$ cat src/rtl/logic_unit_pkg.sv
// logic_unit_pkg: op codes, FSM states and the per-lane evaluator shared by the logic unit
package logic_unit_pkg;
  typedef enum logic [2:0] {
    OP_AND  = 3'd0,
    OP_OR   = 3'd1,
    OP_XOR  = 3'd2,
    OP_NAND = 3'd3,
    OP_NOR  = 3'd4,
    OP_XNOR = 3'd5,
    OP_ANDN = 3'd6,
    OP_PASS = 3'd7
  } op_e;
  typedef enum logic {IDLE, ACC} state_e;
  // One bit lane; lanes never interact, so the datapath is built from copies of this.
  function automatic logic logic_eval(input op_e op, input logic x, input logic y);
    case (op)
      OP_AND:  return x & y;
      OP_OR:   return x | y;
      OP_XOR:  return x ^ y;
      OP_NAND: return ~(x & y);
      OP_NOR:  return ~(x | y);
      OP_XNOR: return ~(x ^ y);
      OP_ANDN: return x & ~y;
      default: return x;
    endcase
  endfunction
endpackage

$ cat src/rtl/logic_op_eval.sv
// logic_op_eval: combinational WIDTH-bit bitwise evaluator
module logic_op_eval
  import logic_unit_pkg::*;
#(
  parameter int WIDTH = 8
) (
  input  op_e              op_i,
  input  logic [WIDTH-1:0] x_i,
  input  logic [WIDTH-1:0] y_i,
  output logic [WIDTH-1:0] res_o
);
  for (genvar i = 0; i < WIDTH; i++) begin : g_lane
    assign res_o[i] = logic_eval(op_i, x_i[i], y_i[i]);
  end
endmodule

$ cat src/rtl/bitwise_logic_unit.sv
// bitwise_logic_unit: pipelined bitwise logic unit with valid/ready handshake and packet accumulation
module bitwise_logic_unit
  import logic_unit_pkg::*;
#(
  parameter int WIDTH = 8,
  parameter int CNT_W = 8
) (
  input  logic             clk,
  input  logic             rst_n,
  input  logic             in_valid,
  output logic             in_ready,
  input  logic [2:0]       in_op,
  input  logic [WIDTH-1:0] in_a,
  input  logic [WIDTH-1:0] in_b,
  input  logic             in_acc,
  input  logic             in_last,
  output logic             out_valid,
  input  logic             out_ready,
  output logic [WIDTH-1:0] out_data,
  output logic [CNT_W-1:0] out_cnt,
  output logic             err
);
  localparam logic [CNT_W-1:0] CNT_ONE = CNT_W'(1);
  localparam logic [CNT_W-1:0] CNT_MAX = '1;
  state_e           state_q, state_d;
  logic [WIDTH-1:0] acc_q, acc_d, out_data_q, out_data_d, single_res, acc_res;
  logic [CNT_W-1:0] cnt_q, cnt_d, out_cnt_q, out_cnt_d, cnt_sat;
  logic             out_valid_q, out_valid_d, err_q, err_d, fire, emit;
  logic_op_eval #(.WIDTH(WIDTH)) u_single (.op_i(op_e'(in_op)), .x_i(in_a), .y_i(in_b), .res_o(single_res));
  logic_op_eval #(.WIDTH(WIDTH)) u_acc (.op_i(op_e'(in_op)), .x_i(acc_q), .y_i(in_a), .res_o(acc_res));
  assign in_ready = !out_valid_q | out_ready;
  assign fire     = in_valid & in_ready;
  assign emit     = fire & (!in_acc | in_last);
  assign cnt_sat  = (cnt_q == CNT_MAX) ? cnt_q : cnt_q + CNT_ONE;
  always_ff @(posedge clk or negedge rst_n) begin
    if (!rst_n) state_q <= IDLE;
    else        state_q <= state_d;
  end
  always_comb begin
    state_d = state_q;
    if (fire && in_acc) state_d = in_last ? IDLE : ACC;
  end
  // Single beats bypass the accumulator entirely, so a mismatched beat leaves the packet intact.
  always_comb begin
    acc_d       = !(fire & in_acc) ? acc_q : (state_q == IDLE) ? in_a : acc_res;
    cnt_d       = !(fire & in_acc) ? cnt_q : (state_q == IDLE) ? CNT_ONE : cnt_sat;
    out_data_d  = !emit ? out_data_q : in_acc ? acc_d : single_res;
    out_cnt_d   = !emit ? out_cnt_q : in_acc ? cnt_d : CNT_ONE;
    out_valid_d = emit | (out_valid_q & !out_ready);
    err_d       = err_q | (fire & !in_acc & (state_q == ACC));
  end
  always_ff @(posedge clk or negedge rst_n) begin
    if (!rst_n) begin
      acc_q       <= '0;
      cnt_q       <= '0;
      out_data_q  <= '0;
      out_cnt_q   <= '0;
      out_valid_q <= 1'b0;
      err_q       <= 1'b0;
    end else begin
      acc_q       <= acc_d;
      cnt_q       <= cnt_d;
      out_data_q  <= out_data_d;
      out_cnt_q   <= out_cnt_d;
      out_valid_q <= out_valid_d;
      err_q       <= err_d;
    end
  end
  assign out_valid = out_valid_q;
  assign out_data  = out_data_q;
  assign out_cnt   = out_cnt_q;
  assign err       = err_q;
endmodule
$ cat config.mk
export PLATFORM = ihp-sg13g2
export DESIGN_NAME = bitwise_logic_unit
export DESIGN_NICKNAME = d
export VERILOG_FILES = /design/src/rtl/logic_unit_pkg.sv /design/src/rtl/logic_op_eval.sv /design/src/rtl/bitwise_logic_unit.sv
export SDC_FILE = /design/constraint.sdc
export NUM_CORES = 1
export LEC_CHECK = 0
export CAP_MARGIN = 20
export CELL_PAD_IN_SITES_DETAIL_PLACEMENT = 2
export CELL_PAD_IN_SITES_GLOBAL_PLACEMENT = 2
export CORE_MARGIN = 22
export CORE_UTILIZATION = 45
export DETAILED_ROUTE_END_ITERATION = 10
export DONT_BUFFER_PORTS = 1
export GPL_ROUTABILITY_DRIVEN = 0
export PLACE_DENSITY_LB_ADDON = 0.08
export REMOVE_ABC_BUFFERS = 1
export SYNTH_ARGS = -nofsm -noshare
export SYNTH_HDL_FRONTEND = slang
export SYNTH_HIERARCHICAL = 1
export SYNTH_SLANG_ARGS = --single-unit
$ cat constraint.sdc
create_clock -name clk -period 2.2 [get_ports clk]
set_input_delay 0.33 -clock clk [delete_from_list [all_inputs] [get_ports clk]]
set_output_delay 0.33 -clock clk [all_outputs]
set_load 0.005 [all_outputs]
==> impl_metrics.py, run 1 <==
metrics = {
    "power_and_ir_drop": {
        "pwr-share-comb_pct": 21.7,
        "p_leak_nw": 436,
        "switchingPower_mw": 0.496,
        "powerDensity_mw_per_mm2": 370,
        "ir_drop_uv": 2590,
        "sw_frac_of_total_pct": 25.8,
        "intPower_mw": 1.43,
        "p_clk_share_pct": 16.5,
        "pwr-share-seq_pct": 61.8,
    },
    "sta": {
        "slew_headroom_pct": 88.5,
        "tightest_slew_ns": 0.288,
        "hold_viol_final": 0,
        "fin_crit_ns": 1.20,
        "fin_setup_tns_ns": 0,
        "slew_violations": 0,
        "fmax_ghz": 0.834,
        "drv_fanout": 0,
        "rsz0062_at_grt": "no",
        "setup-violations-final": 0,
        "fin_crit_sh_pct": 54.5,
        "final.setup_skew_ns": 0.00528,
    },
    "global_route": {
        "grt_pass1_vias": 2742,
        "grt_pass1_wl_um": 18900,
        "grt_max_degree": 49,
        "grt_overflow": 0,
        "grtUsageTotal_pct": 6.96,
        "antenna_found_initial": 0,
    },
    "final_layout": {
        "drive_above_1_share_pct": 15.9,
        "syn2layout_area_growth_pct": -5.42,
        "layout_common_cells": "47 x o21ai_1, 35 x dfrbpq_1, 30 x nand3_1, 27 x nand2_1, 26 x nor3_1",
        "nNetsFinal": 399,
        "postLayoutCoreUtil_pct": 43.1,
        "layout.cells.non_filler": 377,
        "final_common_cell": "o21ai_1",
        "n_antenna_cell": 0,
        "fill_cells": 840,
    },
    "detailed_routing": {
        "dr_total_vias": 2621,
        "drt_iter0_drc": 96,
        "vias_per_cell": 6.95,
        "wirelength_um": 11900,
        "drtPass1Iterations": 4,
        "avgRoutedWirePerCell_um": 31.5,
        "ant_nets": 0,
        "drc": 0,
    },
    "floorplanning": {
        "tap_cells": 0,
        "die_area_mm2": 0.0239,
        "rows": 29,
        "start_util_pct": 45.6,
        "die_w_um": 154,
        "core_mm2": 0.0120,
        "pin_count": 44,
        "die_h_um": 154,
    },
    "clocking": {
        "cts_setup_buffers": 0,
        "cts_made_buffers": 9,
        "clk_pin_slew_ns": 0.04,
        "insertion_delay_ns": 0.23,
        "clock_path_buffers": 2,
        "cts_tree": "built",
        "cts-resized-gates": 0,
        "clockRootBuffer": "buf_4",
        "hold_buffers": 0,
        "cts_num_sinks": 35,
        "htree_num_levels": 3,
    },
    "run": {
        "maxCapViolCount": 0,
    },
    "synth": {
        "ys_seq_elements": 35,
        "synthMuxAreaShare_pct": 5.62,
        "yosysWarnings": 5,
        "syn_area_mm2": 0.00549,
        "synth_comb_area_leader": "simple AND/OR/NAND/NOR gates",
        "ys_types": 30,
        "synth-seq-area-share_pct": 31.2,
        "synth_compound_area_share_pct": 20.7,
        "synth-xor-area-share_pct": 1.59,
        "synth_area_per_cell_um2": 14.5,
        "yosys.area_share.simple_pct": 29.9,
        "syn_inst": 379,
    },
    "worst_setup_path": {
        "timing.rr.start": "out_valid",
        "cp_max_fo": 8,
        "crit_arrival_ns": 1.29,
        "timing.rr.end": "cnt_q[5]",
        "crit_path_end_kind": "flip-flop",
        "required_ns": 2.29,
        "critical_path_class": "reg2reg",
        "reg2reg_slack_ns": 1.00,
        "ff2ff_path_depth": 6,
        "worstSetupStartpointType": "flip-flop",
    },
    "worst_hold_path": {
        "min_to": "state_q",
        "hold_depth": 1,
        "hp-class": "in2reg",
        "worstHoldStart": "in_last",
    },
    "placed_design": {
        "placed_cells": 363,
        "port_buffers": 0,
        "post-dp-hpwl_um": 8450,
    },
    "status": {
        "status": "completed",
    },
}
## worst max-delay path by stage
stage / cells past startpoint / start / endpoint
final: 6 / out_valid / cnt_q[5]
after detailed placement: 6 / out_ready / cnt_q[5]
after global placement: 5 / out_ready / acc_q[7]
after floorplan: 4 / out_ready / out_cnt[1]
after global routing: 6 / out_valid / cnt_q[5]
after CTS: 6 / out_valid / cnt_q[5]
## flip-flops by register name, indices dropped and copies added (netlist names)
register and count:
acc_q 8, cnt_q 8, err 1, out_cnt 8, out_data 8, out_valid 1, state_q 1
## critical path, stage by stage, from the launching register on
cell,delay [ns]
dfrbpq_1,0.20
nand2b_2,0.09
and2_1,0.18
buf_1,0.17
buf_1,0.20
nand3_1,0.13
a22oi_1,0.11
## metrics by stage
step | setup slack, ns | power (mW) | cell area, µm² | hold WS (ns)
5_1_grt | 0.898 | 2.03 | 5190 | 0.160
3_3_place_gp | 0.897 | 1.59 | 5030 | 0.294
4_1_cts | 0.993 | 1.93 | 5190 | 0.173
2_1_floorplan | 0.909 | 1.49 | 4950 | 0.270
3_5_place_dp | 0.841 | 1.62 | 5030 | 0.300
6_report | 1.00 | 1.92 | 5190 | 0.174
## metal layers
metal   track usage [%]  vias up  routed length, µm
Metal2             18.6     1254               6730
Metal4                0        0                 65
Metal5                0        -                  0
Metal3             10.3       17               5070
Metal1                -     1350                  -
## final cells by class
cell class	count	area (µm²)	area share, %
repair buffers	11	79.8	1.54
clock buffers	9	131	2.52
flip-flops and latches	35	1710	33.0
multi-input cells	305	3170	61.1
clock inverters	5	27.2	0.524
inverters	12	65.3	1.26
## Yosys cell counts, drive strengths merged
master  instances  area (µm²)
and4            5        72.6
xnor2           5        72.6
a21oi          45         539
xor2            1        14.5
and2           10        90.7
nor2           27         243
nand3          30         272
a221oi          8         116
dfrbpq         35        1710
nor3           26         236
or3             4        50.8
a22oi           4        43.4
or2             3        27.2
o21ai          47         426
buf            27         535
nand2b         15         142
a21o            1        12.7
nand2          40         337
nand3b          4        50.8
nor2b          13         118
mux2           17         308
inv            12        65.3
## power by group through the flow
stage	registers [mW]	clock network, mW	logic, mW
5_1_grt	1.21	0.356	0.465
6_report	1.19	0.317	0.418
4_1_cts	1.19	0.324	0.419
2_1_floorplan	1.15	0	0.337
3_5_place_dp	1.20	0	0.419
3_3_place_gp	1.19	0	0.398
## cells by family after synthesis
| logic type | after synthesis |
|---|---|
| and+or+nand+nor | 177 |
| xor gates and xnor gates | 6 |
| AOI/OAI and AO/OA | 105 |
| DFF | 35 |
| buffers and inverters | 39 |
| muxes | 17 |
Note: power is estimated with default switching activity, not from simulation.
==> inputs of run 2 (changes only) <==
- CORE_UTILIZATION: 45 -> 37
- clock period: 2.2 -> 1.1 ns (I/O delays scaled with it)
==> run 2 against run 1 <==
Against the previous run:
- cell area up 2.4%
- hold slack got worse by 0.13 ns
- sequential cell count unchanged
- routed wire length is 0.67% lower
- first-iteration DRC count is 43% higher
- clock skew is 0.0015 ns lower
- sequential power increased by 97%
- sequential share of layout area down 0.79 points
- critical path depth up 1
- final cell count increased by 2.9%
- largest cell class unchanged
==> impl_metrics.py, run 2 (synthesized netlist as in run 1, its figures left out) <==
metrics = {
    "status": {
        "status": "completed",
    },
    "detailed_routing": {
        "dr_total_vias": 2608,
        "drt_iter0_drc": 137,
        "drc": 0,
        "ant_nets": 0,
        "vias_per_cell": 6.72,
        "avgRoutedWirePerCell_um": 30.4,
        "drtPass1Iterations": 4,
        "wirelength_um": 11800,
    },
    "power_and_ir_drop": {
        "intPower_mw": 2.88,
        "sw_frac_of_total_pct": 25.2,
        "switchingPower_mw": 0.971,
        "powerDensity_mw_per_mm2": 725,
        "ir_drop_uv": 6280,
        "p_leak_nw": 594,
        "pwr-share-comb_pct": 23.0,
        "p_clk_share_pct": 16.4,
        "finalPower_mw": 3.86,
        "pwr-share-seq_pct": 60.6,
    },
    "final_layout": {
        "drive_above_1_share_pct": 16.8,
        "syn2layout_area_growth_pct": -3.11,
        "n_antenna_cell": 0,
        "final_common_cell": "o21ai_1",
        "layout_common_cells": "47 x o21ai_1, 35 x dfrbpq_1, 30 x nand3_1, 27 x nand2_1, 26 x nor3_1",
        "nNetsFinal": 410,
    },
    "sta": {
        "hold_viol_final": 0,
        "fin_crit_ns": 0.980,
        "slew_headroom_pct": 90.8,
        "drv_fanout": 0,
        "tightest_slew_ns": 0.230,
        "final.setup_skew_ns": 0.00379,
        "fmax_ghz": 1.02,
        "layout_setup_ws_ns": 0.120,
        "setup-violations-final": 0,
        "fin_setup_tns_ns": 0,
        "fin_crit_sh_pct": 89.1,
        "slew_violations": 0,
        "rsz0062_at_grt": "no",
    },
    "worst_setup_path": {
        "timing.critical_path.from": "acc_q[4]",
        "cp_max_fo": 7,
        "crit_cells": 7,
        "cp_top_family": "compound AO/OA/AOI/OAI gates",
        "cp_cell_sequence": "o21ai_1 > a21oi_2 > a21oi_2 > nand2_2 > mux2_1 > nor2_1 > a221oi_1",
        "cpMostUsedCell": "a21oi_2",
        "critical_path_class": "reg2reg",
        "worst-path-buf-inv": 0,
        "crit_path_end_kind": "flip-flop",
        "required_ns": 1.19,
        "ff2ff_path_depth": 7,
        "worstSetupStartpointType": "flip-flop",
        "slowest_stage": "dfrbpq_1",
        "slowest_delay_ns": 0.23,
        "timing.rr.start": "acc_q[4]",
        "crit_arrival_ns": 1.07,
    },
    "floorplanning": {
        "start_util_pct": 37.4,
        "tap_cells": 0,
        "rows": 32,
        "die_h_um": 166,
        "pin_count": 44,
        "die_area_mm2": 0.0275,
        "core_mm2": 0.0147,
        "die_w_um": 166,
    },
    "clocking": {
        "cts_made_buffers": 9,
        "clk_pin_slew_ns": 0.04,
        "htree_num_levels": 3,
        "clock_path_buffers": 2,
        "insertion_delay_ns": 0.22,
        "cts_num_sinks": 35,
        "cts_setup_buffers": 0,
        "clockRootBuffer": "buf_4",
        "cts_tree": "built",
    },
    "global_route": {
        "grt_pass1_vias": 2784,
        "grtUsageTotal_pct": 5.94,
        "grt_overflow": 0,
        "grt_max_degree": 49,
        "antenna_found_initial": 0,
        "grt_pass1_wl_um": 19200,
    },
    "placed_design": {
        "post-place-ws_ns": 0.0704,
        "post-dp-hpwl_um": 8450,
        "port_buffers": 0,
    },
    "run": {
        "maxCapViolCount": 0,
    },
    "worst_hold_path": {
        "hp-class": "in2async",
    },
}
run 2: worst paths after layout:
check | slack (ns) | to
worst max-delay path | 0.12 | out_data[4]
min in group clk | 0.13 | out_data[0]
worst min register to register | 0.30 | out_cnt[1]
worst max register to register | 0.12 | out_data[4]
max in group asynchronous | 1.02 | out_data[7]
worst min-delay path | 0.04 | cnt_q[2]
run 2: layout make-up:
type	instances	area, µm²
inverter	12	65.3
clock inverter	5	27.2
fill	1053	9370
clock buffer	9	131
timing repair buffer	22	205
sequential	35	1710
multi-input combinational	305	3180
run 2: stage by stage:
step	instance area [µm²]	utilization [%]	hold slack, ns	instances
CTS	5300	36.1	0.00322	387
finish	5320	36.2	0.0409	388
detailed placement	5140	35.0	0.248	373
global placement	5140	35.0	0.242	373
global route	5320	36.2	0.0242	388
floorplan	4950	-	0.238	352
run 2: worst register-to-register path, stage delays in order, from the launching register on:
cell	delay, ns
dfrbpq_1	0.23
o21ai_1	0.14
a21oi_2	0.09
a21oi_2	0.08
nand2_2	0.05
mux2_1	0.13
nor2_1	0.06
a221oi_1	0.07
run 2: power groups by stage:
| stage | clock [mW] | sequential (mW) | combinational, mW |
|---|---|---|---|
| 2_1_floorplan | 0 | 2.30 | 0.673 |
| 3_3_place_gp | 0 | 2.36 | 0.859 |
| 3_5_place_dp | 0 | 2.36 | 0.887 |
| 4_1_cts | 0.650 | 2.35 | 0.893 |
| 5_1_grt | 0.708 | 2.38 | 1.00 |
| 6_report | 0.631 | 2.34 | 0.888 |
run 2: routing by layer:
| metal | global-route usage (%) | wire length, µm | vias up |
|---|---|---|---|
| Metal1 | - | - | 1371 |
| Metal2 | 15.5 | 6630 | 1222 |
| Metal3 | 9.02 | 5100 | 15 |
| Metal4 | 0 | 54 | 0 |
| Metal5 | 0 | 0 | - |
run 2: repair_timing:
item / 4_1_cts / 5_1_grt
endpoints found under the setup margin: 0 / 1
endpoints found under the hold margin: 0 / 1
resized for setup: 0 / 1
hold buffers: 0 / 1
==> inputs of run 3 (changes only) <==
- ABC_AREA: unset -> 1
- CORE_UTILIZATION: 37 -> 35
- RECOVER_POWER: unset -> 50
==> run 3 against run 2 <==
Against the previous run:
- the run now ends with setup timing unresolved
- clock power hardly changed
- fmax decreased by 12%
- combinational power fell by 19%
- clock-buffer cell count unchanged
- via count fell by 3.8%
- die area is 9.8% lower
- first-iteration DRC count shrank 18%
- sequential share of layout area rose by 1.2 points
- critical endpoint is now out_data[6]
- largest cell class unchanged
- largest power group unchanged
==> impl_metrics.py, run 3 <==
metrics = {
    "worst_setup_path": {
        "required_ns": 1.21,
        "timing.rr.start": "out_valid",
        "timing.rr.end": "out_data[6]",
        "crit_arrival_ns": 1.22,
        "worstSetupStartpointType": "flip-flop",
        "cp_max_fo": 7,
        "reg2reg_slack_ns": -0.01,
        "crit_path_end_kind": "flip-flop",
        "ff2ff_path_depth": 10,
        "critical_path_class": "reg2reg",
    },
    "worst_hold_path": {
        "hp-class": "in2async",
    },
    "sta": {
        "fin_crit_ns": 1.11,
        "setup-violations-final": 1,
        "rsz0062_at_grt": "yes",
        "drv_fanout": 0,
        "fin_crit_sh_pct": 101,
        "fmax_ghz": 0.897,
        "hold_viol_final": 0,
        "slew_headroom_pct": 85.1,
        "tightest_slew_ns": 0.373,
        "slew_violations": 0,
        "final.setup_skew_ns": 0.00304,
        "layout_setup_ws_ns": -0.0143,
    },
    "global_route": {
        "grt_use_metal3_pct": 9.47,
        "grt_pass1_vias": 2633,
        "grtUsageTotal_pct": 6.85,
        "grt_most_used_layer": "Metal2",
        "use_metal4_pct": 0,
        "grt_pass1_wl_um": 18700,
        "grt_max_degree": 36,
        "grt_overflow": 0,
        "grt_use_metal2_pct": 19.1,
        "antenna_found_initial": 0,
    },
    "final_layout": {
        "n_antenna_cell": 0,
        "postLayoutCoreUtil_pct": 41.3,
        "syn2layout_area_growth_pct": 13.8,
        "drive_above_1_share_pct": 21.2,
        "layout_common_cells": "73 x nand2_1, 42 x buf_1, 35 x dfrbpq_1, 33 x a21oi_1, 31 x nor2_1",
        "final_common_cell": "nand2_1",
        "nNetsFinal": 433,
        "layout.cells.non_filler": 411,
    },
    "floorplanning": {
        "start_util_pct": 36.3,
        "core_mm2": 0.0124,
        "tap_cells": 0,
        "rows": 29,
        "die_area_mm2": 0.0248,
        "pin_count": 44,
        "die_h_um": 157,
        "die_w_um": 157,
    },
    "placed_design": {
        "placed_cells": 385,
        "post-place-ws_ns": -0.0859,
        "port_buffers": 0,
        "post-dp-hpwl_um": 9580,
    },
    "status": {
        "status": "finished with violations",
        "violations": "setup timing",
    },
    "synth": {
        "yosysTopAreaCellShare_pct": 38.0,
        "netlist_top_cells_count": "81 x nand2_1, 41 x a21oi_1, 35 x dfrbpq_1, 33 x nor2_1, 30 x nor3_1",
        "synth-seq-area-share_pct": 38.0,
        "syn_area_mm2": 0.00451,
        "yosysWarnings": 5,
        "synth_area_per_cell_um2": 12.9,
        "ys_seq_elements": 35,
        "syn_inst": 349,
        "yosysMostFrequentCell": "nand2_1",
        "ys_dominant_reg_cell": "dfrbpq_1",
        "synth_area_leader_cell": "dfrbpq_1",
        "ys_types": 23,
        "yosys-top-cells-area": "dfrbpq_1 38%, nand2_1 13%, a21oi_1 8.3%",
    },
    "power_and_ir_drop": {
        "powerDensity_mw_per_mm2": 684,
        "finalPower_mw": 3.50,
        "ir_drop_uv": 8830,
        "p_leak_nw": 462,
    },
    "clocking": {
        "cts_tree": "built",
        "cts_num_sinks": 35,
        "clk_pin_slew_ns": 0.04,
        "htree_num_levels": 3,
        "clockRootBuffer": "buf_4",
        "insertion_delay_ns": 0.23,
        "cts_made_buffers": 9,
        "clock_path_buffers": 2,
    },
    "detailed_routing": {
        "drtPass1Iterations": 4,
        "drt_iter0_drc": 112,
        "dr_total_vias": 2509,
        "drc": 0,
        "vias_per_cell": 6.10,
        "ant_nets": 0,
        "avgRoutedWirePerCell_um": 29.3,
        "wirelength_um": 12000,
    },
    "run": {
        "maxCapViolCount": 0,
    },
}
[run 3: cell types whose count changed after synthesis, moves of 9 or more]
cell     previous run  this run
nand2_1            27        81
nor2b_1            13         2
inv_1              12        21
mux2_1             17         0
a21oi_1            21        41
and2_1             10         0
nor2_1             14        33
o21ai_1            47         7
[run 3: worst max-delay path by stage]
stage / startpoint / to / slack, ns / depth (start not counted)
finish: out_valid / out_data[6] / -0.01 / 10
global route: out_valid / out_data[6] / -0.12 / 10
CTS: out_valid / out_data[5] / 0.02 / 10
detailed placement: out_valid / out_data[7] / -0.09 / 10
global placement: out_valid / out_data[7] / -0.09 / 10
floorplan: out_valid / out_cnt[0] / -0.21 / 10
[run 3: kinds of logic after synthesis]
logic type	after synthesis	synth area share, %
xor+xnor	5	1.61
flops	35	38.0
simple gates	209	38.8
buf+inv	34	6.28
compound gates	66	15.3
[run 3: power by group]
group / switching, mW / total, mW / internal [mW]
logic: 0.419 / 0.719 / 0.300
registers: 0.148 / 2.16 / 2.01
clock network: 0.316 / 0.629 / 0.313
[run 3: area by class of cell]
type                            count  area (µm²)
Clock inverter                      5        27.2
Inverter                           28         167
Fill cell                         896        7290
Clock buffer                        9         131
Sequential cell                    35        1710
Multi-Input combinational cell    280        2600
Timing Repair Buffer               54         488
[run 3: per-stage QoR]
step	area, µm²	hold WS (ns)	setup TNS (ns)
2_1_floorplan	4390	0.262	-3.34
4_1_cts	4920	0.0374	0
5_1_grt	5130	0.0118	-0.625
3_5_place_dp	4730	0.279	-0.348
3_3_place_gp	4730	0.280	-0.251
6_report	5130	0.0348	-0.0143
[run 3: repair_timing]
item                                    CTS  global route
pin swaps                                 2            13
hold buffers                              0             0
setup buffers                             2            10
gates resized for setup                   3            26
endpoints found under the setup margin   16            22
[run 3: metal layers]
| layer | wire [µm] | share of wire [%] |
|---|---|---|
| Metal5 | 0 | 0 |
| Metal4 | 91 | 0.76 |
| Metal2 | 7110 | 59 |
| Metal3 | 4850 | 40 |
[run 3: worst max-delay path, stage by stage, from the launching register on]
cell      delay [ns]
dfrbpq_1        0.18
inv_2           0.03
nor2_2          0.04
nor2_2          0.07
nand2_2         0.10
nor2_2          0.17
buf_1           0.12
nand2_1         0.07
nand3_1         0.08
nand2_1         0.06
a21oi_1         0.06
